===== src/rtl/io_bridge_pkg.sv =====
// ============================================================================
// Module      : io_bridge_pkg
// Description : Shared types and helpers for the IO bridge.
// Revision    : 1.0 - initial release
// ============================================================================
`default_nettype none

package io_bridge_pkg;

    typedef enum logic [1:0] {
        IDLE = 2'd0,
        REQ  = 2'd1,
        RESP = 2'd2
    } state_t;

    localparam logic [31:0] c_err_rdata_default = 32'hFFFF_FFFF;

    // A single-slave bridge still carries a 1-bit index field.
    function automatic int sel_w(input int n);
        int w;
        w = $clog2(n);
        return (w < 1) ? 1 : w;
    endfunction

endpackage

`default_nettype wire


===== src/rtl/io_bridge_if.sv =====
// ============================================================================
// Module      : io_bridge_if
// Description : CPU-side and peripheral-side signals of the IO bridge.
// Revision    : 1.0 - initial release
// ============================================================================
`default_nettype none

interface io_bridge_if #(
    parameter int NUM_SLAVES = 5,
    parameter int DATA_W     = 32,
    parameter int SEL_LSB    = 8
);
    logic                         cpu_valid;
    logic                         cpu_we;
    logic [31:0]                  cpu_addr;
    logic [DATA_W-1:0]            cpu_wdata;
    logic [DATA_W/8-1:0]          cpu_wmask;
    logic [DATA_W-1:0]            cpu_rdata;
    logic                         cpu_stall;
    logic                         cpu_err;
    logic [NUM_SLAVES-1:0]        s_req;
    logic                         s_we;
    logic [SEL_LSB-1:0]           s_addr;
    logic [DATA_W-1:0]            s_wdata;
    logic [DATA_W/8-1:0]          s_wmask;
    logic [NUM_SLAVES*DATA_W-1:0] s_rdata;
    logic [NUM_SLAVES-1:0]        s_ack;
    logic [7:0]                   err_count;
    logic [31:0]                  last_err_addr;

    // Environment view: the core plus the peripherals.
    modport master (
        output cpu_valid, cpu_we, cpu_addr, cpu_wdata, cpu_wmask, s_rdata, s_ack,
        input  cpu_rdata, cpu_stall, cpu_err, s_req, s_we, s_addr, s_wdata, s_wmask,
        input  err_count, last_err_addr
    );

    // Bridge view.
    modport slave (
        input  cpu_valid, cpu_we, cpu_addr, cpu_wdata, cpu_wmask, s_rdata, s_ack,
        output cpu_rdata, cpu_stall, cpu_err, s_req, s_we, s_addr, s_wdata, s_wmask,
        output err_count, last_err_addr
    );

endinterface

`default_nettype wire


===== src/rtl/io_bridge.sv =====
// ============================================================================
// Module      : io_bridge
// Description : Routes core IO accesses to one of NUM_SLAVES peripherals over
//               req/ack, stalling the core until ack, decode error or timeout.
// Revision    : 1.0 - initial release
// ============================================================================
`default_nettype none

module io_bridge
    import io_bridge_pkg::*;
#(
    parameter int                NUM_SLAVES = 5,
    parameter int                DATA_W     = 32,
    parameter int                SEL_LSB    = 8,
    parameter int                TIMEOUT    = 255,
    parameter logic [DATA_W-1:0] ERR_RDATA  = DATA_W'(c_err_rdata_default)
) (
    input  logic       clk,
    input  logic       reset,
    io_bridge_if.slave bus
);

    localparam int c_sel_w  = sel_w(NUM_SLAVES);
    localparam int c_cnt_w  = $clog2(TIMEOUT + 1);
    localparam int c_mask_w = DATA_W / 8;

    localparam logic [c_sel_w:0]   c_num_slaves = (c_sel_w + 1)'(NUM_SLAVES);
    localparam logic [c_cnt_w-1:0] c_timeout    = c_cnt_w'(TIMEOUT);
    localparam logic [c_cnt_w-1:0] c_cnt_one    = c_cnt_w'(1);

    state_t                r_state, w_state_nxt;
    logic [NUM_SLAVES-1:0] r_req, w_req_nxt;
    logic [c_cnt_w-1:0]    r_cnt, w_cnt_nxt, w_cnt_inc;
    logic                  r_err, w_err_nxt;
    logic [DATA_W-1:0]     r_rdata, w_rdata_nxt, w_sel_rdata;
    logic [7:0]            r_err_count, w_err_count_nxt;
    logic [31:0]           r_last_err_addr, w_last_err_addr_nxt;

    logic                  r_we;
    logic [31:0]           r_addr;
    logic [DATA_W-1:0]     r_wdata;
    logic [c_mask_w-1:0]   r_wmask;

    logic                  w_latch;
    logic                  w_ack;
    logic                  w_decode_ok;
    logic [c_sel_w-1:0]    w_cpu_index;
    logic [c_sel_w-1:0]    w_lat_index;

    assign w_cpu_index = bus.cpu_addr[SEL_LSB +: c_sel_w];
    assign w_lat_index = r_addr[SEL_LSB +: c_sel_w];
    assign w_decode_ok = ({1'b0, w_cpu_index} < c_num_slaves);
    assign w_cnt_inc   = r_cnt + c_cnt_one;

    // Read data and ack of the slave addressed by the latched index.
    always_comb begin
        w_sel_rdata = '0;
        w_ack       = 1'b0;
        for (int i = 0; i < NUM_SLAVES; i++) begin
            if (w_lat_index == c_sel_w'(i)) begin
                w_sel_rdata = bus.s_rdata[i*DATA_W +: DATA_W];
                w_ack       = bus.s_ack[i];
            end
        end
    end

    always_comb begin
        w_state_nxt         = r_state;
        w_req_nxt           = r_req;
        w_cnt_nxt           = r_cnt;
        w_err_nxt           = r_err;
        w_rdata_nxt         = r_rdata;
        w_err_count_nxt     = r_err_count;
        w_last_err_addr_nxt = r_last_err_addr;
        w_latch             = 1'b0;

        case (r_state)
            IDLE: begin
                if (bus.cpu_valid) begin
                    w_latch = 1'b1;
                    if (w_decode_ok) begin
                        w_state_nxt = REQ;
                        w_req_nxt   = NUM_SLAVES'(1) << w_cpu_index;
                    end else begin
                        w_state_nxt = RESP;
                        w_err_nxt   = 1'b1;
                        w_rdata_nxt = ERR_RDATA;
                    end
                end
            end
            REQ: begin
                w_cnt_nxt = w_cnt_inc;
                // An ack on the final allowed cycle still counts as success.
                if (w_ack) begin
                    w_req_nxt   = '0;
                    w_rdata_nxt = w_sel_rdata;
                    w_state_nxt = RESP;
                end else if (w_cnt_inc == c_timeout) begin
                    w_req_nxt   = '0;
                    w_err_nxt   = 1'b1;
                    w_rdata_nxt = ERR_RDATA;
                    w_state_nxt = RESP;
                end
            end
            RESP: begin
                w_state_nxt = IDLE;
                w_cnt_nxt   = '0;
                w_err_nxt   = 1'b0;
                if (r_err) begin
                    w_err_count_nxt     = (r_err_count == 8'hFF) ? r_err_count
                                                                 : r_err_count + 8'd1;
                    w_last_err_addr_nxt = r_addr;
                end
            end
            default: begin
                w_state_nxt = IDLE;
            end
        endcase
    end

    always_ff @(posedge clk) begin
        if (!reset) begin
            r_state         <= IDLE;
            r_req           <= '0;
            r_cnt           <= '0;
            r_err           <= 1'b0;
            r_rdata         <= '0;
            r_err_count     <= '0;
            r_last_err_addr <= '0;
            r_we            <= 1'b0;
            r_addr          <= '0;
            r_wdata         <= '0;
            r_wmask         <= '0;
        end else begin
            r_state         <= w_state_nxt;
            r_req           <= w_req_nxt;
            r_cnt           <= w_cnt_nxt;
            r_err           <= w_err_nxt;
            r_rdata         <= w_rdata_nxt;
            r_err_count     <= w_err_count_nxt;
            r_last_err_addr <= w_last_err_addr_nxt;
            if (w_latch) begin
                r_we    <= bus.cpu_we;
                r_addr  <= bus.cpu_addr;
                r_wdata <= bus.cpu_wdata;
                r_wmask <= bus.cpu_wmask;
            end
        end
    end

    assign bus.cpu_stall     = bus.cpu_valid & (r_state != RESP);
    assign bus.cpu_rdata     = r_rdata;
    assign bus.cpu_err       = r_err;
    assign bus.s_req         = r_req;
    assign bus.s_we          = r_we;
    assign bus.s_addr        = r_addr[SEL_LSB-1:0];
    assign bus.s_wdata       = r_wdata;
    assign bus.s_wmask       = r_wmask;
    assign bus.err_count     = r_err_count;
    assign bus.last_err_addr = r_last_err_addr;

endmodule

`default_nettype wire

===== src/flat_wrapper.sv =====
// flat-port wrapper written by rule: the top's interface ports become plain ports
module io_bridge_flat import io_bridge_pkg::*;
#(
    parameter int                NUM_SLAVES = 5,
    parameter int                DATA_W     = 32,
    parameter int                SEL_LSB    = 8,
    parameter int                TIMEOUT    = 255,
    parameter logic [DATA_W-1:0] ERR_RDATA  = DATA_W'(c_err_rdata_default)
)
  (clk, reset, bus_cpu_valid, bus_cpu_we, bus_cpu_addr, bus_cpu_wdata, bus_cpu_wmask, bus_s_rdata, bus_s_ack, bus_cpu_rdata, bus_cpu_stall, bus_cpu_err, bus_s_req, bus_s_we, bus_s_addr, bus_s_wdata, bus_s_wmask, bus_err_count, bus_last_err_addr);
  io_bridge_if #(.NUM_SLAVES(NUM_SLAVES), .DATA_W(DATA_W), .SEL_LSB(SEL_LSB)) bus_i ();
  input  logic clk;
  input  logic reset;
  input wire logic [$bits(bus_i.cpu_valid)-1:0] bus_cpu_valid;
  input wire logic [$bits(bus_i.cpu_we)-1:0] bus_cpu_we;
  input wire logic [$bits(bus_i.cpu_addr)-1:0] bus_cpu_addr;
  input wire logic [$bits(bus_i.cpu_wdata)-1:0] bus_cpu_wdata;
  input wire logic [$bits(bus_i.cpu_wmask)-1:0] bus_cpu_wmask;
  input wire logic [$bits(bus_i.s_rdata)-1:0] bus_s_rdata;
  input wire logic [$bits(bus_i.s_ack)-1:0] bus_s_ack;
  output wire logic [$bits(bus_i.cpu_rdata)-1:0] bus_cpu_rdata;
  output wire logic [$bits(bus_i.cpu_stall)-1:0] bus_cpu_stall;
  output wire logic [$bits(bus_i.cpu_err)-1:0] bus_cpu_err;
  output wire logic [$bits(bus_i.s_req)-1:0] bus_s_req;
  output wire logic [$bits(bus_i.s_we)-1:0] bus_s_we;
  output wire logic [$bits(bus_i.s_addr)-1:0] bus_s_addr;
  output wire logic [$bits(bus_i.s_wdata)-1:0] bus_s_wdata;
  output wire logic [$bits(bus_i.s_wmask)-1:0] bus_s_wmask;
  output wire logic [$bits(bus_i.err_count)-1:0] bus_err_count;
  output wire logic [$bits(bus_i.last_err_addr)-1:0] bus_last_err_addr;
  assign bus_i.cpu_valid = bus_cpu_valid;
  assign bus_i.cpu_we = bus_cpu_we;
  assign bus_i.cpu_addr = bus_cpu_addr;
  assign bus_i.cpu_wdata = bus_cpu_wdata;
  assign bus_i.cpu_wmask = bus_cpu_wmask;
  assign bus_i.s_rdata = bus_s_rdata;
  assign bus_i.s_ack = bus_s_ack;
  assign bus_cpu_rdata = bus_i.cpu_rdata;
  assign bus_cpu_stall = bus_i.cpu_stall;
  assign bus_cpu_err = bus_i.cpu_err;
  assign bus_s_req = bus_i.s_req;
  assign bus_s_we = bus_i.s_we;
  assign bus_s_addr = bus_i.s_addr;
  assign bus_s_wdata = bus_i.s_wdata;
  assign bus_s_wmask = bus_i.s_wmask;
  assign bus_err_count = bus_i.err_count;
  assign bus_last_err_addr = bus_i.last_err_addr;
  io_bridge #(.NUM_SLAVES(NUM_SLAVES), .DATA_W(DATA_W), .SEL_LSB(SEL_LSB), .TIMEOUT(TIMEOUT), .ERR_RDATA(ERR_RDATA)) u_core (.clk(clk), .reset(reset), .bus(bus_i));
endmodule

===== config.mk =====
export PLATFORM = asap7
export DESIGN_NAME = io_bridge_flat
export DESIGN_NICKNAME = d
export VERILOG_FILES = /design/src/rtl/io_bridge_pkg.sv /design/src/rtl/io_bridge_if.sv /design/src/rtl/io_bridge.sv /design/src/flat_wrapper.sv
export SDC_FILE = /design/constraint.sdc
export NUM_CORES = 1
export LEC_CHECK = 0
export ABC_AREA = 1
export ABC_CLOCK_PERIOD_IN_PS = 488
export BUFFER_PORTS_ARGS = -buffer_cell BUFx2_ASAP7_75t_R
export CAP_MARGIN = 30
export CORE_MARGIN = 1
export CORE_UTILIZATION = 33
export CORNER = WC
export CTS_CLUSTER_DIAMETER = 30
export DETAILED_ROUTE_END_ITERATION = 7
export PLACE_DENSITY_LB_ADDON = 0.1
export SLEW_MARGIN = 30
export SYNTH_ARGS = -nofsm -noshare
export SYNTH_HDL_FRONTEND = slang
export SYNTH_SLANG_ARGS = --single-unit

===== constraint.sdc =====
# times in ps, capacitances in fF
create_clock -name clk -period 488 [get_ports clk]
set_input_delay 48.8 -clock clk [delete_from_list [all_inputs] [get_ports clk]]
set_output_delay 48.8 -clock clk [all_outputs]
set_load 2 [all_outputs]

==> flow_summary.toml, run 1 <==
[status]
status = "finished, final reports clean"

[die]
boundaryPins = 361
std_cell_rows = 70
initial_core_util_pct = 33.7
fp.dieArea_sq_um = 451
core_region_area_sq_um = 362
fp.dieW_um = 21.2
die_y_um = 21.2

[layout]
stdcell_count = 1537
areaGrowthSynthToFinish_pct = 30.8
nets = 1623
postLayoutCoreUtil_pct = 44.1
n_fill_cell = 1908
multi_input_comb_area_sq_um = 59.3
antenna_cells = 0
drive_gt1_share_pct = 47.4
fin_area_sq_um = 160
regArea_sq_um = 45.8

[clock_network]
root_buffer = "BUFx4"
cts_max_path_buffers = 2
cts_sinks = 157
cts_tree = "done"
cts_made_buffers = 17
path_clk_slew_ps = 24
cts_setup_buffers = 0
cts-htree-levels = 4
clock_latency_ps = 127

[timing]
timing.fmax_mhz = 2140
final-max-slew-violation-count = 0
period_needed_ps = 467
setup_violations = 0
min_period_over_period_pct = 95.7
finalHoldViolations = 0
slew-limit-headroom_pct = 40.8
setup_tns_ps = 0
clock_skew_ps = 8.62
tightestPinTransition_ps = 190
rsz0062_at_grt = "no"

[power_and_ir_drop]
total_power_mw = 0.965
p_leak_nw = 1990
combPwrFrac_pct = 29.6
power_frac_seq_pct = 38.5
vdd_ir_drop_max_mv = 1.99
internal-power_mw = 0.678
clockPowerShare_pct = 32.0
powerDensity_mw_per_mm2 = 6040
swShare_pct = 29.6
switching_power_mw = 0.286

[synthesis]
avgSynthCellArea_sq_um = 0.123
yosysUniqueCellTypes = 29
synthCells = 996
netlist_area_sq_um = 122
synth.yosys.seq_area_share_pct = 37.5
async_reset_ff_share_pct = 0
synthFlopType = "DFFHQNx1"
synth_nets = 1233
ys_warn_count = 1
synth-seq-cells = 157

[critical_path]
crit_type = "flop to flop"
required_ps = 588
worstRegToRegCells = 9
timing.rr.end = "u_core.bus.cpu_rdata[31]"
cp.arrival_ps = 567
start_kind = "flop"
rrSetupSlack_ps = 21
timing.rr.start = "u_core.r_addr[8]"
cp_max_fo = 25
endpoint_kind = "flop"

[grt]
grt.total_usage_pct = 9.25
grt_overflow = 0
grt_max_degree = 72
first_global_vias = 9847
grt_pass1_wl_mm = 5.26

[worst_hold_path]
holdPathStages = 4
worstHoldStart = "bus_cpu_addr[12]"
hp-class = "input pin to flop"
hold_path_end = "u_core.r_addr[12]"

[placement]
placed_cell_area_sq_um = 145
dp_cells = 1391
place.gp.congestion = 0.549
io_buffers = 360
hpwl_mm = 2.56

[run]
maxCapViolCount = 0

[drt]
route.antenna.remaining_nets = 0
dr.pass1.iters = 4
post_drt_wl_per_cell_um = 2.26
drtIter0Drc = 169
vias_per_cell = 6.64
wirelength_mm = 3.48
vias = 10200
drc = 0
-- kinds of logic after synthesis --
logic type / count (synthesis) / synth area share (%)
AOI/OAI and AO/OA: 311 / 29.5
buffers and inverters: 287 / 14.1
and+or+nand+nor: 236 / 18.4
DFF: 157 / 37.5
xor gates and xnor gates: 5 / 0.656
-- registers in the layout (all words and copies together) (netlist names), 2 cells and up --
register,flops
u_core.bus.cpu_rdata,32
u_core.r_cnt,8
u_core.bus.s_req,5
u_core.bus.err_count,8
u_core.bus.s_wmask,4
u_core.bus.last_err_addr,32
u_core.r_addr,32
u_core.bus.s_wdata,32
u_core.r_state,2
-- power groups by stage --
stage / sequential (mW) / combinational, mW / clock [mW]
after CTS: 0.371 / 0.287 / 0.315
after global placement: 0.381 / 0.272 / 0
after detailed placement: 0.381 / 0.271 / 0
after floorplan: 0.377 / 0.210 / 0
final: 0.371 / 0.285 / 0.309
after global routing: 0.373 / 0.302 / 0.325
-- layer usage --
metal / part of all wire (%) / track usage (%) / routed length, um
M7: 0 / 0 / 0
M6: 0 / 0 / 0
M3: 43 / 16.5 / 1490
M4: 10 / 4.67 / 361
M5: 8.3 / 5.01 / 287
M2: 38 / 19.8 / 1330
-- per-stage QoR --
| stage | hold WS, ps | setup slack [ps] |
|---|---|---|
| floorplan | 75.6 | 14.8 |
| detailed placement | 78.0 | 20.1 |
| global placement | 77.7 | 25.3 |
| finish | 9.43 | 21.0 |
| CTS | 0.129 | 10.2 |
| global route | 0.235 | 0.874 |
-- area by class of cell --
cell class | instances | area share (%)
multi-input combinational | 552 | 37.1
inverter | 155 | 4.35
timing repair buffer | 503 | 23.5
sequential | 157 | 28.7
clock buffer | 26 | 3.50
clock inverter | 4 | 0.356
tap | 140 | 2.55
-- how the worst max path moves through the flow --
stage	startpoint	endpoint	slack, ps	depth (start not counted)
3_3_place_gp	u_core.r_addr[8]	u_core.bus.cpu_rdata[20]	25	9
3_5_place_dp	u_core.r_addr[8]	u_core.bus.cpu_rdata[18]	20	9
4_1_cts	u_core.r_addr[8]	u_core.bus.cpu_rdata[4]	10	9
6_report	u_core.r_addr[8]	u_core.bus.cpu_rdata[31]	21	9
5_1_grt	u_core.r_addr[8]	u_core.bus.cpu_rdata[1]	0.9	9
2_1_floorplan	u_core.r_addr[9]	u_core.bus.cpu_rdata[10]	15	10
-- Yosys cell counts, drive strengths merged, types with 23 or more instances --
cell    count  share of area (%)
AOI21      72                6.9
BUF       132                8.5
INV       155                5.6
DFFHQN    157                 37
OA211      50                4.8
AND3       38                2.7
OAI21      24                2.3
AOI22      57                6.8
AND2       34                2.4
OA21       23                1.9
OR4        45                3.8
NOR2       45                3.3
AO21       76                5.4
NAND2      55                4.1
-- critical path, stage by stage (launching register included) --
cell and delay (ps):
DFFHQNx2 123, NAND2x2 47, NOR3x1 36, NOR2x1 26, NAND2x1 23, NOR2x2 21, NOR2x1 20, BUFx3 61
AO21x1 52, AOI21x1 20
-- layout by cell type (no fill, tap or decap), types with 2 or more instances in the layout --
cell type,instances
AND2x2,34
AND3x1,38
AND4x1,6
AO21x1,76
AOI21x1,72
AOI221x1,7
AOI22x1,57
BUFx10,19
BUFx2,485
BUFx24,3
BUFx3,8
BUFx4f,3
BUFx5,2
BUFx6f,8
DFFHQNx1,155
DFFHQNx2,2
INVx1,147
INVx2,4
INVx3,6
NAND2x1,51
NAND2x2,4
NAND3x1,6
NOR2x1,42
NOR2x2,3
NOR3x1,4
OA211x2,50
OA21x2,23
OAI21x1,24
OR3x1,3
OR4x1,45
XOR2x2,5
-- what timing repair did --
| item | CTS | global route |
|---|---|---|
| endpoints found under the setup margin | 1 | 23 |
| hold endpoints to repair | 77 | 12 |
| hold buffers | 104 | 12 |
| gates resized for setup | 1 | 4 |
No activity file was read; power rests on OpenSTA's default activity.
==> inputs of run 2 (changes only) <==
- ABC_CLOCK_PERIOD_IN_PS: 488 -> 550
- clock period: 488 -> 550 ps (I/O delays scaled with it)
==> run 2 against run 1 <==
  * Routed wire length grew 0.14%
  * Combinational power shrank 11%
  * Power shrank 13%
  * Worst hold slack gained 2.3 ps
  * Sequential power shrank 11%
  * Setup slack gained 11 ps
  * Die area is the same
  * Critical path depth is the same
  * Flip-flop and latch count is the same
  * First-iteration DRC count grew 3.0%
  * Clock power shrank 17%
  * Largest power group unchanged
==> flow_summary.toml, run 2 (synthesized netlist as in run 1, its figures left out) <==
[layout]
multi_input_comb_area_sq_um = 59.3
areaGrowthSynthToFinish_pct = 29.6
stdcell_count = 1519
drive_gt1_share_pct = 46.5
regArea_sq_um = 45.8
nets = 1605
postLayoutCoreUtil_pct = 43.7
fin_area_sq_um = 158
final_cell_mix = "464 x BUFx2, 157 x DFFHQNx1, 147 x INVx1"
antenna_cells = 0
n_fill_cell = 1913
final_common_cell = "BUFx2"

[timing]
clock_skew_ps = 8.21
finalHoldViolations = 0
slew-limit-headroom_pct = 38.3
timing.fmax_mhz = 1930
period_needed_ps = 518
final-max-slew-violation-count = 0
setup_violations = 0
rsz0062_at_grt = "no"
setup_tns_ps = 0
tightestPinTransition_ps = 197
min_period_over_period_pct = 94.2
fin_ws_ps = 32.1
whs_ps = 11.7

[grt]
first_global_vias = 9812
grt.total_usage_pct = 9.23
grt_max_degree = 76
grt_overflow = 0
grt_pass1_wl_mm = 5.26

[critical_path]
path_cells = "INVx3 -> AND3x1 -> BUFx3 -> AOI221x1 -> BUFx2 -> NAND2x1 -> BUFx2 -> OAI21x1 -> AOI21x1"
endpoint_kind = "flop"
critPathSlowestCell = "DFFHQNx1"
cp.arrival_ps = 619
required_ps = 651
crit_type = "flop to flop"
crit_path_max_incr_delay_ps = 122
start_kind = "flop"
cp_common_cell = "BUFx2"
cp_max_fo = 32
rrSetupSlack_ps = 32

[power_and_ir_drop]
total_power_mw = 0.839
p_leak_nw = 1980
combPwrFrac_pct = 30.4
swShare_pct = 30.3
power_frac_seq_pct = 39.2
clockPowerShare_pct = 30.3
vdd_ir_drop_max_mv = 2.07
powerDensity_mw_per_mm2 = 5300
internal-power_mw = 0.583
switching_power_mw = 0.254

[clock_network]
cts_setup_buffers = 0
cts-htree-levels = 4
cts_max_path_buffers = 2
cts_made_buffers = 17
clock_latency_ps = 126
cts_sinks = 157
path_clk_slew_ps = 25
root_buffer = "BUFx4"
cts_tree = "done"

[placement]
pre_cts_ws_ps = 58.5
hpwl_mm = 2.58
placed_cell_area_sq_um = 145
place.gp.congestion = 0.558
io_buffers = 360
dp_cells = 1389

[drt]
route.antenna.remaining_nets = 0
drc = 0
vias = 10100
dr.pass1.iters = 4
vias_per_cell = 6.67
wirelength_mm = 3.48
post_drt_wl_per_cell_um = 2.29
drtIter0Drc = 174

[die]
initial_core_util_pct = 33.7
boundaryPins = 361
std_cell_rows = 70
fp.dieW_um = 21.2
core_region_area_sq_um = 362
die_y_um = 21.2
fp.dieArea_sq_um = 451

[status]
status = "finished, final reports clean"

[run]
maxCapViolCount = 0

[worst_hold_path]
hp-class = "input pin to flop"
run 2: changes by cell type in the layout (fill, tap and decap cells not counted), moves of 2 or more:
cell,change
BUFx4f,-2
DFFHQNx1,+2
DFFHQNx2,-2
BUFx2,-21
run 2: layout make-up:
class,count,share of cell area (%)
timing repair buffer,485,23.3
tap,140,2.58
inverter,155,4.38
clock inverter,6,0.341
multi-input combinational,552,37.4
sequential,157,28.9
clock buffer,24,3.10
run 2: power by group through the flow:
| stage | Sequential (mW) | Clock, mW | Combinational (mW) |
|---|---|---|---|
| 6_report | 0.329 | 0.255 | 0.255 |
| 5_1_grt | 0.331 | 0.270 | 0.270 |
| 4_1_cts | 0.329 | 0.260 | 0.254 |
| 3_5_place_dp | 0.338 | 0 | 0.241 |
| 3_3_place_gp | 0.338 | 0 | 0.242 |
| 2_1_floorplan | 0.335 | 0 | 0.186 |
run 2: timing repair:
action,4_1_cts,5_1_grt
hold buffers,86,8
gates resized for setup,0,0
hold endpoints to repair,73,9
run 2: metal layers:
| layer | vias to the layer above | wire length, um | global-route usage, % |
|---|---|---|---|
| M1 | 4042 | - | - |
| M2 | 5261 | 1350 | 19.8 |
| M3 | 579 | 1500 | 16.6 |
| M4 | 243 | 359 | 4.86 |
| M5 | 0 | 271 | 4.45 |
| M6 | 0 | 0 | 0 |
| M7 | - | 0 | 0 |
run 2: final timing paths:
check | from | end | depth (start not counted)
worst min-delay path | bus_cpu_addr[14] | u_core.r_addr[14] | 4
worst min register to register | u_core.bus.last_err_addr[17] | u_core.bus.last_err_addr[17] | 1
worst max-delay path | u_core.r_addr[8] | u_core.bus.cpu_rdata[11] | 9
worst max register to register | u_core.r_addr[8] | u_core.bus.cpu_rdata[11] | 9
run 2: critical path, delay by kind of cell (launching register included):
kind                   cells  cell delay (ps)
AOI/OAI and AO/OA          3               92
and+or+nand+nor            2               68
DFF                        1              122
buffers and inverters      4              199
==> inputs of run 3 (changes only) <==
- CORE_ASPECT_RATIO: unset -> 0.5
==> run 3 against run 2 <==
  * Flip-flop and latch count did not move
  * Register-to-register slack improved by 40 ps
  * Die area is 1.0% higher
  * Largest cell class unchanged
  * Largest power group is now the clock network
==> flow_summary.toml, run 3 (synthesized netlist as in run 1, its figures left out) <==
[die]
core_region_area_sq_um = 367
fp.dieArea_sq_um = 456
std_cell_rows = 50
initial_core_util_pct = 33.3
boundaryPins = 361
fp.dieW_um = 29.2
die_y_um = 15.6

[critical_path]
critPathSlowestCell = "DFFHQNx1"
endpoint_kind = "flop"
path_cells = "NAND2x2 -> NOR3x1 -> NOR2x1 -> NAND2x1 -> NOR2x2 -> NOR2x1 -> BUFx3 -> AO21x1 -> AOI21x1"
timing.rr.start = "u_core.r_addr[8]"
crit_path_max_incr_delay_ps = 122
path_delay_family = "simple AND/OR/NAND/NOR gates"
cp_num_cells = 9
cp_common_cell = "NOR2x1"
required_ps = 639
start_kind = "flop"
cp.arrival_ps = 567
cp_max_fo = 25
crit_path_start = "u_core.r_addr[8]"
crit_buf_inv = 1
worstRegToRegCells = 9
crit_type = "flop to flop"

[layout]
areaGrowthSynthToFinish_pct = 25.9
final_common_cell = "BUFx2"
nets = 1526
regArea_sq_um = 45.8
drive_gt1_share_pct = 43.3
multi_input_comb_area_sq_um = 59.3
antenna_cells = 0
stdcell_count = 1428
n_fill_cell = 1978
final_cell_mix = "387 x BUFx2, 157 x DFFHQNx1, 147 x INVx1"
postLayoutCoreUtil_pct = 42.0

[clock_network]
cts_sinks = 157
path_clk_slew_ps = 19
clock_latency_ps = 114
cts_made_buffers = 17
cts_max_path_buffers = 2
cts-htree-levels = 4
cts_tree = "done"
root_buffer = "BUFx8"
cts_setup_buffers = 0

[status]
status = "finished, final reports clean"

[drt]
m3_length_mm = 1.56
dr.pass1.iters = 3
drt-m2-wl_mm = 1.34
route.antenna.remaining_nets = 0
drtIter0Drc = 163
vias = 10200
drc = 0
post_drt_wl_per_cell_um = 2.44
vias_per_cell = 7.15
route.m4.wl_um = 297
wirelength_mm = 3.49

[run]
maxCapViolCount = 0

[power_and_ir_drop]
powerDensity_mw_per_mm2 = 5870
vdd_ir_drop_max_mv = 2.23
p_leak_nw = 1930

[grt]
m2_usage_pct = 19.7
grt_max_degree = 68
grt.total_usage_pct = 9.12
use_m4_pct = 3.22
busiest_layer = "M2"
first_global_vias = 9854
grt_overflow = 0
use_m3_pct = 17.4
grt_pass1_wl_mm = 5.26

[timing]
clock_skew_ps = 9.17
timing.fmax_mhz = 2090
tightestPinTransition_ps = 218
rsz0062_at_grt = "no"
min_period_over_period_pct = 86.9
finalHoldViolations = 0
whs_ps = 6.76
slew-limit-headroom_pct = 31.8
setup_tns_ps = 0
period_needed_ps = 478
setup_violations = 0
final-max-slew-violation-count = 0

[worst_hold_path]
worstHoldStart = "bus_s_rdata[130]"
holdPathStages = 5
hp-class = "input pin to flop"

[placement]
dp_cells = 1373
hpwl_mm = 2.57
io_buffers = 360
place.gp.congestion = 0.565
[run 3: cell types whose count changed in the layout (fill, tap and decap cells not counted), sizes merged]
cell,before,now
CKINVDC,0,1
INV,161,162
BUF,509,430
[run 3: power breakdown]
group | total, mW | switching, mW | internal, mW
Clock | 0.332 | 0.123 | 0.209
Sequential | 0.331 | 0.0170 | 0.313
Combinational | 0.241 | 0.130 | 0.109
[run 3: final timing paths]
kind | slack, ps | endpoint
setup / recovery | 72 | u_core.bus.cpu_rdata[18]
hold / removal | 7 | u_core.bus.cpu_rdata[2]
setup reg to reg | 72 | u_core.bus.cpu_rdata[18]
hold reg to reg | 78 | u_core.bus.cpu_rdata[31]
[run 3: per-stage QoR]
step,instance area (sq um),setup slack [ps],power [mW]
2_1_floorplan,122,76.8,0.521
3_3_place_gp,144,82.4,0.578
3_5_place_dp,144,74.3,0.578
4_1_cts,153,70.9,0.911
5_1_grt,154,51.4,0.934
6_report,154,72.2,0.904
[run 3: per-layer routing]
metal  part of all wire, %  vias up
M1                       -     3886
M2                      39     5376
M3                      45      676
M4                     8.5      276
M5                     8.2        0
M6                       0        0
M7                       0        -
[run 3: timing repair]
action / 4_1_cts / 5_1_grt
hold endpoints to repair: 20 / 1
gates resized for setup: 0 / 0
hold buffers: 20 / 1
[run 3: tightest hold or removal path, stage by stage]
cell and delay (ps):
BUFx2 24, AOI221x1 16, NAND2x1 14, OAI21x1 17, AOI21x1 13
[run 3: layout make-up]
class                      instances  share of cell area (%)
timing repair buffer             406                    19.8
inverter                         155                    4.51
tap                              126                    2.39
clock buffer                      24                    4.36
multi-input combinational        552                    38.5
clock inverter                     8                   0.644
sequential                       157                    29.8
